`config.mk`:
```
export PLATFORM = ihp-sg13g2
export DESIGN_NAME = alu_exec_unit
export DESIGN_NICKNAME = d
export VERILOG_FILES = /design/src/rtl/alu_exec_unit.sv
export SDC_FILE = /design/constraint.sdc
export NUM_CORES = 1
export LEC_CHECK = 0
export BUFFER_PORTS_ARGS = -buffer_cell sg13g2_buf_4
export CELL_PAD_IN_SITES_DETAIL_PLACEMENT = 0
export CELL_PAD_IN_SITES_GLOBAL_PLACEMENT = 1
export CORE_MARGIN = 20
export CORE_UTILIZATION = 50
export DETAILED_ROUTE_END_ITERATION = 8
export GPL_TIMING_DRIVEN = 0
export PLACE_DENSITY = 0.95
export RECOVER_POWER = 50
export SLEW_MARGIN = 20
export SYNTH_ARGS = -nofsm -noshare
export SYNTH_HDL_FRONTEND = slang
export SYNTH_SLANG_ARGS = --single-unit
export TNS_END_PERCENT = 30
```
`constraint.sdc`:
```
create_clock -name clk -period 4.7 [get_ports clk]
set_input_delay 1.175 -clock clk [delete_from_list [all_inputs] [get_ports clk]]
set_output_delay 1.175 -clock clk [all_outputs]
set_load 0.01 [all_outputs]
```
`src/rtl/alu_exec_unit.sv`:
```
`default_nettype none
// ============================================================================
// Module   : alu_exec_unit
// Purpose  : Execute stage with single-cycle ALU ops and a bit-serial shifter
// Revision : 1.0 - initial release
// ============================================================================
module alu_exec_unit #(
    parameter int DATA_W  = 32,
    parameter int SHAMT_W = 5
) (
    input  logic              clk,
    input  logic              rst,
    input  logic              start,
    input  logic [2:0]        op,
    input  logic [DATA_W-1:0] A,
    input  logic [DATA_W-1:0] B,
    output logic [DATA_W-1:0] result,
    output logic              carry,
    output logic              zero,
    output logic              sign,
    output logic              busy,
    output logic              done
);

    localparam logic [2:0] c_OP_ADD  = 3'b000;
    localparam logic [2:0] c_OP_COMP = 3'b001;
    localparam logic [2:0] c_OP_AND  = 3'b010;
    localparam logic [2:0] c_OP_XOR  = 3'b011;
    localparam logic [2:0] c_OP_NOT  = 3'b100;
    localparam logic [2:0] c_OP_SHLL = 3'b101;
    localparam logic [2:0] c_OP_SHRL = 3'b110;
    localparam logic [2:0] c_OP_SHRA = 3'b111;

    localparam logic [DATA_W-1:0]  c_ONE     = {{(DATA_W-1){1'b0}}, 1'b1};
    localparam logic [SHAMT_W-1:0] c_CNT_ONE = {{(SHAMT_W-1){1'b0}}, 1'b1};

    typedef enum logic [0:0] {
        S_IDLE  = 1'b0,
        S_SHIFT = 1'b1
    } state_t;

    state_t              r_state;
    logic [DATA_W-1:0]   r_acc;
    logic [SHAMT_W-1:0]  r_cnt;
    logic [2:0]          r_op;

    logic [DATA_W:0]     w_sum;
    logic [DATA_W-1:0]   w_res;
    logic                w_carry;
    logic [SHAMT_W-1:0]  w_shamt;
    logic                w_is_shift;
    logic [DATA_W-1:0]   w_step;
    logic                w_shout;

    assign w_sum      = {1'b0, A} + {1'b0, B};
    assign w_shamt    = B[SHAMT_W-1:0];
    assign w_is_shift = (op == c_OP_SHLL) || (op == c_OP_SHRL) || (op == c_OP_SHRA);

    // Single-cycle result; a zero-length shift falls through to result=A, carry=0
    always_comb begin
        w_res   = A;
        w_carry = 1'b0;
        case (op)
            c_OP_ADD: begin
                w_res   = w_sum[DATA_W-1:0];
                w_carry = w_sum[DATA_W];
            end
            c_OP_COMP: begin
                w_res   = ~A + c_ONE;
                w_carry = (A == '0);
            end
            c_OP_AND: w_res = A & B;
            c_OP_XOR: w_res = A ^ B;
            c_OP_NOT: w_res = ~A;
            default:  w_res = A;
        endcase
    end

    // One-bit shift step of the accumulator and the bit it pushes out
    always_comb begin
        w_step  = r_acc;
        w_shout = 1'b0;
        case (r_op)
            c_OP_SHLL: begin
                w_step  = {r_acc[DATA_W-2:0], 1'b0};
                w_shout = r_acc[DATA_W-1];
            end
            c_OP_SHRL: begin
                w_step  = {1'b0, r_acc[DATA_W-1:1]};
                w_shout = r_acc[0];
            end
            c_OP_SHRA: begin
                w_step  = {r_acc[DATA_W-1], r_acc[DATA_W-1:1]};
                w_shout = r_acc[0];
            end
            default: begin
                w_step  = r_acc;
                w_shout = 1'b0;
            end
        endcase
    end

    always_ff @(posedge clk) begin
        if (rst) begin
            r_state <= S_IDLE;
            r_acc   <= '0;
            r_cnt   <= '0;
            r_op    <= '0;
            result  <= '0;
            carry   <= 1'b0;
            zero    <= 1'b0;
            sign    <= 1'b0;
            busy    <= 1'b0;
            done    <= 1'b0;
        end else begin
            done <= 1'b0;
            case (r_state)
                S_IDLE: begin
                    if (start) begin
                        if (w_is_shift && (w_shamt != '0)) begin
                            r_acc   <= A;
                            r_cnt   <= w_shamt;
                            r_op    <= op;
                            busy    <= 1'b1;
                            r_state <= S_SHIFT;
                        end else begin
                            result <= w_res;
                            carry  <= w_carry;
                            zero   <= (w_res == '0);
                            sign   <= w_res[DATA_W-1];
                            done   <= 1'b1;
                        end
                    end
                end
                S_SHIFT: begin
                    r_acc <= w_step;
                    r_cnt <= r_cnt - c_CNT_ONE;
                    // start is deliberately ignored here, including on the final step
                    if (r_cnt == c_CNT_ONE) begin
                        result  <= w_step;
                        carry   <= w_shout;
                        zero    <= (w_step == '0);
                        sign    <= w_step[DATA_W-1];
                        done    <= 1'b1;
                        busy    <= 1'b0;
                        r_state <= S_IDLE;
                    end
                end
                default: r_state <= S_IDLE;
            endcase
        end
    end

endmodule
`default_nettype wire

```
==> results of run 1 <==
==> stage by stage <==
| step | instance area [µm²] | hold slack, ps |
|---|---|---|
| after floorplan | 18000 | 289 |
| after global placement | 18900 | 287 |
| after detailed placement | 19900 | 292 |
| after CTS | 20600 | 302 |
| after global routing | 20500 | 314 |
| final | 20500 | 290 |
==> tightest hold or removal path: cells and delay by family, from the launching register on <==
family,cells,cell delay (ps)
simple gates,1,30
compound gates,1,50
flops,1,170
==> state kept, by name, summed over array words and instances, names as in the netlist <==
name     cells
done         1
r_cnt        5
r_op         3
zero         1
result      32
r_acc       32
carry        1
busy         1
r_state      1
==> routing by layer <==
metal   up-vias  global-route usage
Metal5        -             0.00795
Metal3     1033               0.246
Metal2     5872               0.336
Metal1     5935                   -
Metal4       94              0.0167
==> cells in the final DEF (no fill, tap or decap), drive strengths merged, types with 13 or more instances in the layout <==
cell type,n
a21o,19
a21oi,140
a221oi,47
a22oi,76
and2,52
and3,14
buf,364
dfrbpq,77
dlygate4sd2,21
inv,59
mux2,39
nand2,138
nand2b,41
nand3,56
nand4,20
nor2,161
nor2b,17
nor3,66
nor4,41
o21ai,184
or2,20
or3,14
or4,13
tiehi,77
xnor2,21
xor2,26
==> final cells by class <==
type	count	area (µm²)	area share
Timing Repair Buffer	191	1720	0.0839
Clock inverter	3	16.3	0.000796
Tie cell	77	559	0.0273
Sequential cell	77	3770	0.184
Buffer	177	1440	0.0700
Clock buffer	17	749	0.0365
Inverter	56	305	0.0149
Multi-Input combinational cell	1213	11900	0.583
==> logic make-up (layout without fill, tap and decap cells) <==
family          count (synthesis)  after routing  synth area share
simple gates                  660            660             0.333
compound gates                466            466             0.269
buf+inv                       233            444             0.100
flops                          77             77             0.216
xor+xnor                       47             47            0.0390
mux                            40             40            0.0427
other cells                     1             77          0.000415
==> worst max-delay path by stage <==
| stage | to | slack, ps |
|---|---|---|
| floorplan | zero | 1460 |
| global placement | result[21] | 990 |
| detailed placement | zero | 500 |
| CTS | zero | 770 |
| global route | zero | 580 |
| finish | zero | 640 |
==> where the power goes <==
group / internal, mW / switching [mW]
combinational: 0.247 / 0.428
clock: 0.511 / 0.225
sequential: 0.961 / 0.0327
total: 1.72 / 0.686
==> results by group, run 1 <==
STA
  • Final WS setup: 641 ps
  • Setup Skew: 3.68 ps
  • Worst slew pin tran: roughly 640 ps
  • Max-fanout violation count: 1
  • Final slew viol count: 0
  • RSZ-0062 raised after global routing: false
  • Final Hold Fails: 0
  • Fin crit period: 4060 ps
  • Final setup violation count: 0
  • Worst slew margin: 0.744
  • TNS Setup: 0 ps
  • Final Cycle Share: 0.864
  • Max Clk Rate: 246 MHz

Drt
  • Vias: 12,900
  • First-pass DRT Iterations: 5
  • Antenna Nets Post-Route: 0
  • Routed WL: 59.6 mm
  • Top Metal Used: Metal5
  • Routed length on Metal4: around 6.9 mm
  • DRT iter0 DRCs: between 1,500 and 2,000
  • Avg WL per Cell: 32.9 µm
  • DRC: 0
  • Vias per cell: approximately 7.1
  • Metal3 wire len: 27.3 mm
  • Metal2 WL: 24.1 mm

Logic synthesis
  • Cell variety after synth: 35
  • Synthesized area: 0.0175 mm²
  • Sequential area share after synthesis: 0.216
  • Synth area leader: dfrbpq_1
  • Yosys top cell area share: 0.216
  • Top cells by count, synth: o21ai_1, nor2_1, buf_1
  • Synth warnings: 1
  • Top-count cell post-synth: o21ai_1
  • Synth Area per Inst: 11.5 µm²
  • Largest cells by area after synthesis: dfrbpq_1, o21ai_1, a21oi_1, nor2_1, buf_1
  • Cells after Synth: 1,524
  • Commonest register cell after synthesis: dfrbpq_1
  • #FFs+latches synth: 77

Floorplan
  • DIE HEIGHT: approximately 230 µm
  • Num ports: approximately 110
  • Chip Width: between 200 and 250 µm
  • Initial Utilization: 0.516
  • # rows: 48
  • Core Region: about 0.034 mm²
  • Die ar.: between 0.05 and 0.06 mm²
  • N_taps: 0

Critical path
  • Most frequent CP cell: buf_1
  • WP data arrival: ~4200 ps
  • Crit. path cell count: 17
  • Worst r2r src: r_op[1]
  • Reg2reg path depth: 13
  • Worst path cell trace: buf_1 -> buf_1 -> buf_1 -> buf_2 -> buf_1 -> buf_1 -> buf_1 -> buf_1 -> buf_1 -> buf_1 -> buf_1 -> nor2_1 -> a221oi_1 -> o21ai_1 -> nor4_1 -> nand3_1 -> o21ai_1
  • Crit. Startpoint: op[0]
  • Family with the most delay on the worst path: buffers and inverters
  • Setup crit end kind: flop
  • Max stage delay on crit path: 260 ps
  • Critical path required time: around 4900 ps
  • Setup slack, reg-to-reg: around 2400 ps
  • CP max stage cell: buf_1
  • WP buf/inv: 11
  • Critical path fanouts, max: 8
  • Crit path kind: in -> reg
  • Startpoint types: primary input
  • RR Endpoint: zero

Cells and area
  • Fill cell count: 1,963
  • Nets: approximately 1,900
  • Finished Layout Cells: around 1,800
  • Synth-to-Final Area Change: 17.3%
  • Share of post-route cells with drive strength above 1: 0.0475
  • Final Util: 0.605
  • # diodes: 0

Placement
  • Cell count after placement: approximately 1,800
  • Port bufs: 62
  • DP Worst Slack: 496 ps
  • Post-DP HPWL: 49.4 mm
  • Gpl congestion: roughly 0.55

Hold path
  • Worst hold path depth: 2
  • Hold-critical path endpoint: result[15]
  • Hold_sp: result[15]
  • HP Class: reg -> reg

GRT
  • GR Util All Layers: 0.149
  • Largest net degree at the start of global routing: 17
  • Vias in the first global route: 11,900
  • Initial antenna violation count: 0
  • Total congestion overflow: 0
  • First-pass GRT wire length: roughly 87 mm

CTS
  • CTS Buf Count: 17
  • Post-CTS Setup Bufs: 0
  • Clock Path Buffers: 2
  • Root Driver: buf_8
  • Post-CTS Hold Buffers: 0
  • Clock Sinks: 77
  • CTS tree: built
  • Clock latency on the worst-skew pair: 300 ps
  • Clock-pin slew on the worst setup and hold paths: 30 ps
  • Htree depth: 4
  • PostCTS Resize Cnt: 0

Run
  • Maxcap violations: 0

Power and ir drop
  • Peak supply drop: around 4100 µV
  • PwrDens: 117 mW/mm²
  • Pwr Total: around 2.4 mW
  • Lkg Pwr: ~920 nW

Outcome
  • Failing checks: max-fanout violations
  • Status: complete, but fails checks
No activity file was read; power rests on OpenSTA's default activity.
==> inputs of run 2 (changes only) <==
--- a/config.mk
+++ b/config.mk
@@ -9,10 +9,10 @@
 export CELL_PAD_IN_SITES_DETAIL_PLACEMENT = 0
 export CELL_PAD_IN_SITES_GLOBAL_PLACEMENT = 1
 export CORE_MARGIN = 20
-export CORE_UTILIZATION = 50
+export CORE_UTILIZATION = 42
 export DETAILED_ROUTE_END_ITERATION = 8
 export GPL_TIMING_DRIVEN = 0
-export PLACE_DENSITY = 0.95
+export PLACE_DENSITY = 0.89
 export RECOVER_POWER = 50
 export SLEW_MARGIN = 20
 export SYNTH_ARGS = -nofsm -noshare
==> constraint.sdc (replaced) <==
create_clock -name clk -period 3.29 [get_ports clk]
set_input_delay 0.8225 -clock clk [delete_from_list [all_inputs] [get_ports clk]]
set_output_delay 0.8225 -clock clk [all_outputs]
set_load 0.01 [all_outputs]
==> results by group, run 2 (synthesized netlist as in run 1, its figures left out) <==
STA
  • Final setup violation count: 0
  • Max-fanout violation count: 1
  • Final WS setup: 97.5 ps
  • Final Cycle Share: 0.970
  • Final slew viol count: 0
  • Max Clk Rate: 313 MHz
  • Fin crit period: 3190 ps
  • Worst slew pin tran: 592 ps
  • Setup Skew: 18.9 ps
  • RSZ-0062 raised after global routing: true
  • Worst slew margin: 0.764
  • Final Hold Fails: 0

Cells and area
  • Most common cell after layout, fill and taps aside: buf_1
  • Most frequent cells in the layout: buf_1, o21ai_1, nor2_1, nand2_1, a21oi_1
  • # diodes: 0
  • Nets: 1,892
  • Synth-to-Final Area Change: 18.2%
  • Fill cell count: 2,573
  • Regs by FF count: r_acc: 32 flops, result: 32 flops, r_cnt: 5 flops
  • Register area: 0.00377 mm²
  • Share of post-route cells with drive strength above 1: 0.0565
  • Final non-filler cell area: 0.0207 mm²
  • Multi-input logic area: 0.0120 mm²

Outcome
  • Failing checks: max-fanout violations
  • Status: complete, but fails checks

GRT
  • Initial antenna violation count: 0
  • Vias in the first global route: 12,100
  • Largest net degree at the start of global routing: 17
  • First-pass GRT wire length: between 80 and 90 mm
  • GR Util All Layers: 0.133
  • Total congestion overflow: 0

CTS
  • CTS tree: built
  • CTS Buf Count: 17
  • Clock Path Buffers: 2
  • Clock-pin slew on the worst setup and hold paths: approximately 30 ps
  • Htree depth: 4
  • Clock latency on the worst-skew pair: slightly above 300 ps
  • Root Driver: buf_8
  • Clock Sinks: 77

Hold path
  • HP Class: reg -> reg
  • Hold-critical path endpoint: result[26]
  • Hold_sp: result[26]
  • Worst hold path depth: 2

Floorplan
  • Core Region: slightly above 0.04 mm²
  • Num ports: 107
  • # rows: 53
  • Initial Utilization: 0.429
  • Die ar.: between 0.05 and 0.06 mm²
  • DIE HEIGHT: roughly 240 µm
  • Chip Width: 244 µm
  • N_taps: 0

Critical path
  • RR Endpoint: result[18]
  • Startpoint types: primary input
  • WP data arrival: 3360 ps
  • Critical path fanouts, max: 8
  • Worst r2r src: r_state
  • Critical path required time: 3450 ps
  • Setup crit end kind: flop
  • Setup slack, reg-to-reg: around 1100 ps
  • Crit path kind: in -> reg
  • Reg2reg path depth: 10

Drt
  • Avg WL per Cell: between 30 and 40 µm
  • First-pass DRT Iterations: 5
  • Vias per cell: 7.14
  • Metal3 wire len: between 20 and 30 mm
  • DRC: 0
  • Metal2 WL: 25.2 mm
  • Routed WL: around 60 mm
  • DRT iter0 DRCs: 1,259
  • Vias: between 10,000 and 15,000
  • Antenna Nets Post-Route: 0
  • Routed length on Metal4: 8.10 mm

Power and ir drop
  • Clock power share: 0.307
  • Lkg Pwr: around 1300 nW
  • Sw Pwr: roughly 1.0 mW
  • PwrDens: 168 mW/mm²
  • Pwr Total: 3.47 mW
  • Int Power: 2.47 mW
  • Combinational fraction of design power: 0.284
  • Sw Share: 0.289
  • Peak supply drop: 5350 µV
  • Seq pwr share: 0.409

Placement
  • DP Worst Slack: -440 ps
  • Port bufs: 62
  • Post-DP HPWL: 49.5 mm
  • Gpl congestion: between 0.5 and 0.6
  • Area post-placement: 0.0199 mm²

Run
  • Maxcap violations: 0
-- run 2: worst max path at each step --
stage	from	to	slack, ps	depth (start not counted)
2_1_floorplan	A[2]	zero	400	16
3_3_place_gp	A[3]	zero	-120	14
3_5_place_dp	op[2]	result[21]	-440	14
4_1_cts	op[2]	zero	-100	16
5_1_grt	A[3]	zero	-60	15
6_report	op[1]	result[20]	100	18
-- run 2: worst max-delay path, stage by stage --
cell and delay (ps):
buf_4 70, buf_1 80, buf_1 150, buf_1 140, buf_1 190, buf_1 150, buf_2 170, buf_1 160
buf_2 190, buf_1 150, buf_1 220, a22oi_1 100, o21ai_1 120, a221oi_1 110, buf_1 140, a21oi_1 190
nand2_1 110, a21oi_1 90
-- run 2: power by group through the flow --
stage	combinational [mW]	sequential, mW	clock, mW
after floorplan	0.602	1.42	0
after global placement	0.897	1.43	0
after detailed placement	0.952	1.43	0
after CTS	0.961	1.42	1.07
after global routing	1.06	1.43	1.11
final	0.985	1.42	1.07
-- run 2: what timing repair did --
item                                    4_1_cts  5_1_grt
hold buffers                                  0        0
pin swaps                                     1        9
endpoints found under the hold margin         0        0
gates resized for setup                       3       10
cloned                                        0        0
setup buffers                                 1       11
endpoints found under the setup margin       10       12
-- run 2: final cells by class --
| type | instances | area share |
|---|---|---|
| multi-input combinational | 1213 | 0.580 |
| timing repair buffer | 203 | 0.0889 |
| buffer | 177 | 0.0698 |
| sequential | 77 | 0.183 |
| clock buffer | 17 | 0.0363 |
| tie | 77 | 0.0271 |
| clock inverter | 3 | 0.000791 |
| inverter | 56 | 0.0148 |
-- run 2: metrics by stage --
stage	util	TNS [ps]	hold slack (ps)	instances
after floorplan	-	0	289	1600
after global placement	0.464	-730	290	1662
after detailed placement	0.487	-5110	296	1791
after CTS	0.507	-96.1	305	1812
after global routing	0.507	-70.1	317	1823
final	0.507	0	299	1823
-- run 2: per-layer routing --
metal	GRT usage	share of wire	vias to the layer above
Metal1	-	-	5973
Metal2	0.309	0.42	5932
Metal3	0.210	0.44	1036
Metal4	0.0234	0.13	71
Metal5	0.000471	0.0099	-
==> inputs of run 3 (changes only) <==
--- a/config.mk
+++ b/config.mk
@@ -8,11 +8,11 @@
 export BUFFER_PORTS_ARGS = -buffer_cell sg13g2_buf_4
 export CELL_PAD_IN_SITES_DETAIL_PLACEMENT = 0
 export CELL_PAD_IN_SITES_GLOBAL_PLACEMENT = 1
-export CORE_MARGIN = 20
-export CORE_UTILIZATION = 42
+export CORE_MARGIN = 25
+export CORE_UTILIZATION = 47
 export DETAILED_ROUTE_END_ITERATION = 8
 export GPL_TIMING_DRIVEN = 0
-export PLACE_DENSITY = 0.89
+export PLACE_DENSITY = 0.94
 export RECOVER_POWER = 50
 export SLEW_MARGIN = 20
 export SYNTH_ARGS = -nofsm -noshare
==> constraint.sdc (replaced) <==
create_clock -name clk -period 3.05 [get_ports clk]
set_input_delay 0.7625 -clock clk [delete_from_list [all_inputs] [get_ports clk]]
set_output_delay 0.7625 -clock clk [all_outputs]
set_load 0.01 [all_outputs]
==> results by group, run 3 (synthesized netlist as in run 1, its figures left out) <==
Floorplan
  • DIE HEIGHT: 243 µm
  • Num ports: between 100 and 150
  • Chip Width: about 240 µm
  • Core Region: 0.0363 mm²
  • # rows: 50
  • Initial Utilization: 0.482
  • N_taps: 0
  • Die ar.: 0.0590 mm²

Run
  • Maxcap violations: 0

Critical path
  • Setup crit end kind: flop
  • Startpoint types: primary input
  • Reg2reg path depth: 10
  • Critical path fanouts, max: 8
  • WP data arrival: around 3100 ps
  • Critical path required time: approximately 3200 ps
  • Crit path kind: in -> reg
  • Worst r2r src: r_state
  • Setup slack, reg-to-reg: 900 ps
  • RR Endpoint: result[19]

Hold path
  • Hold_sp: result[18]
  • Worst hold path depth: 2
  • Hold-critical path endpoint: result[18]
  • HP Class: reg -> reg

Cells and area
  • # diodes: 0
  • Regs by FF count: r_acc: 32 flops, result: 32 flops, r_cnt: 5 flops
  • Nets: 1,901
  • Share of post-route cells with drive strength above 1: 0.0677
  • Most common cell after layout, fill and taps aside: buf_1
  • Most frequent cells in the layout: buf_1, o21ai_1, nor2_1, a21oi_1, nand2_1
  • Synth-to-Final Area Change: 18.8%
  • Finished Layout Cells: roughly 1,800

Drt
  • Vias: ~13,000
  • DRT iter0 DRCs: 1,533
  • Routed length on Metal4: 7.41 mm
  • Antenna Nets Post-Route: 0
  • Vias per cell: approximately 7.1
  • First-pass DRT Iterations: 5
  • Metal2 WL: 25.6 mm
  • Metal3 wire len: 26.7 mm
  • Top Metal Used: Metal5
  • DRC: 0
  • Routed WL: 60.3 mm
  • Avg WL per Cell: 32.9 µm

STA
  • Setup Skew: 5.17 ps
  • Final setup violation count: 0
  • Worst slew margin: 0.792
  • Worst slew pin tran: 521 ps
  • Final Cycle Share: 0.975
  • Final WS setup: 76.7 ps
  • Final Hold Fails: 0
  • Fin crit period: 2970 ps
  • Final slew viol count: 0
  • Max-fanout violation count: 1
  • Max Clk Rate: 336 MHz

CTS
  • Root Driver: buf_8
  • Clock Sinks: between 70 and 80
  • Clock latency on the worst-skew pair: approximately 300 ps
  • CTS Buf Count: 17
  • CTS tree: built
  • Clock Path Buffers: 2
  • Clock-pin slew on the worst setup and hold paths: 30 ps
  • Htree depth: 4

Power and ir drop
  • PwrDens: 180 mW/mm²
  • Peak supply drop: ~4400 µV
  • Lkg Pwr: about 1100 nW

Placement
  • Gpl congestion: 0.569
  • Port bufs: between 60 and 70
  • Post-DP HPWL: 49.3 mm
  • Cell count after placement: 1,791
  • DP Worst Slack: -552 ps

Outcome
  • Status: complete, but fails checks
  • Failing checks: max-fanout violations

GRT
  • Initial antenna violation count: 0
  • Vias in the first global route: ~12,000
  • First-pass GRT wire length: 88.2 mm
  • Largest net degree at the start of global routing: 17
  • Total congestion overflow: 0
  • GR Util All Layers: 0.132
-- run 3: what timing repair did --
item                                    in CTS  in global routing
gates resized for setup                     11                 25
endpoints found under the setup margin      14                 17
hold buffers                                 0                  0
endpoints found under the hold margin        0                  0
cloned                                       0                  0
pin swaps                                    7                 20
setup buffers                                5                 16
-- run 3: cell type report --
| cell class | count | area [µm²] |
|---|---|---|
| Fill cell | 2168 | 15500 |
| Multi-Input combinational cell | 1213 | 12000 |
| Sequential cell | 77 | 3770 |
| Timing Repair Buffer | 212 | 1880 |
| Buffer | 177 | 1450 |
| Clock buffer | 17 | 749 |
| Tie cell | 77 | 559 |
| Inverter | 56 | 305 |
| Clock inverter | 3 | 16.3 |
-- run 3: worst max-delay path by stage --
stage,to,slack [ps],start,cells past startpoint
after floorplan,zero,220,A[2],16
after global placement,zero,-270,A[3],14
after detailed placement,zero,-550,op[1],17
after CTS,result[20],4,op[1],18
after global routing,result[21],-10,op[2],16
final,zero,80,op[1],18
-- run 3: worst max-delay path, cell delays in order --
cell and delay, ps:
buf_4 60, buf_1 90, buf_2 130, buf_1 110, buf_2 130, buf_1 120
buf_2 150, buf_1 150, buf_2 170, a22oi_1 100, o21ai_1 90, nor3_2 140
nand4_1 180, nor4_2 170, nand4_1 240, nor4_2 160, nand3_1 100, o21ai_1 90
-- run 3: where the power goes --
part           internal, mW  total [mW]  switching (mW)
Sequential             1.48        1.53          0.0519
Combinational         0.394        1.06           0.669
Clock                 0.787        1.14           0.354
-- run 3: routing by layer --
layer | vias up | GRT usage
Metal1 | 5982 | -
Metal2 | 6000 | 0.309
Metal3 | 989 | 0.212
Metal4 | 65 | 0.0176
Metal5 | - | 0.00112
-- run 3: per-stage QoR --
step,hold slack [ps],util,TNS [ps],power [mW],instance area [µm²]
6_report,290,0.572,0,3.74,20800
3_5_place_dp,290,0.547,-7740,2.57,19900
2_1_floorplan,289,-,0,2.18,18000
5_1_grt,307,0.572,-13.6,3.88,20800
4_1_cts,298,0.571,0,3.72,20700
3_3_place_gp,287,0.522,-2610,2.50,18900
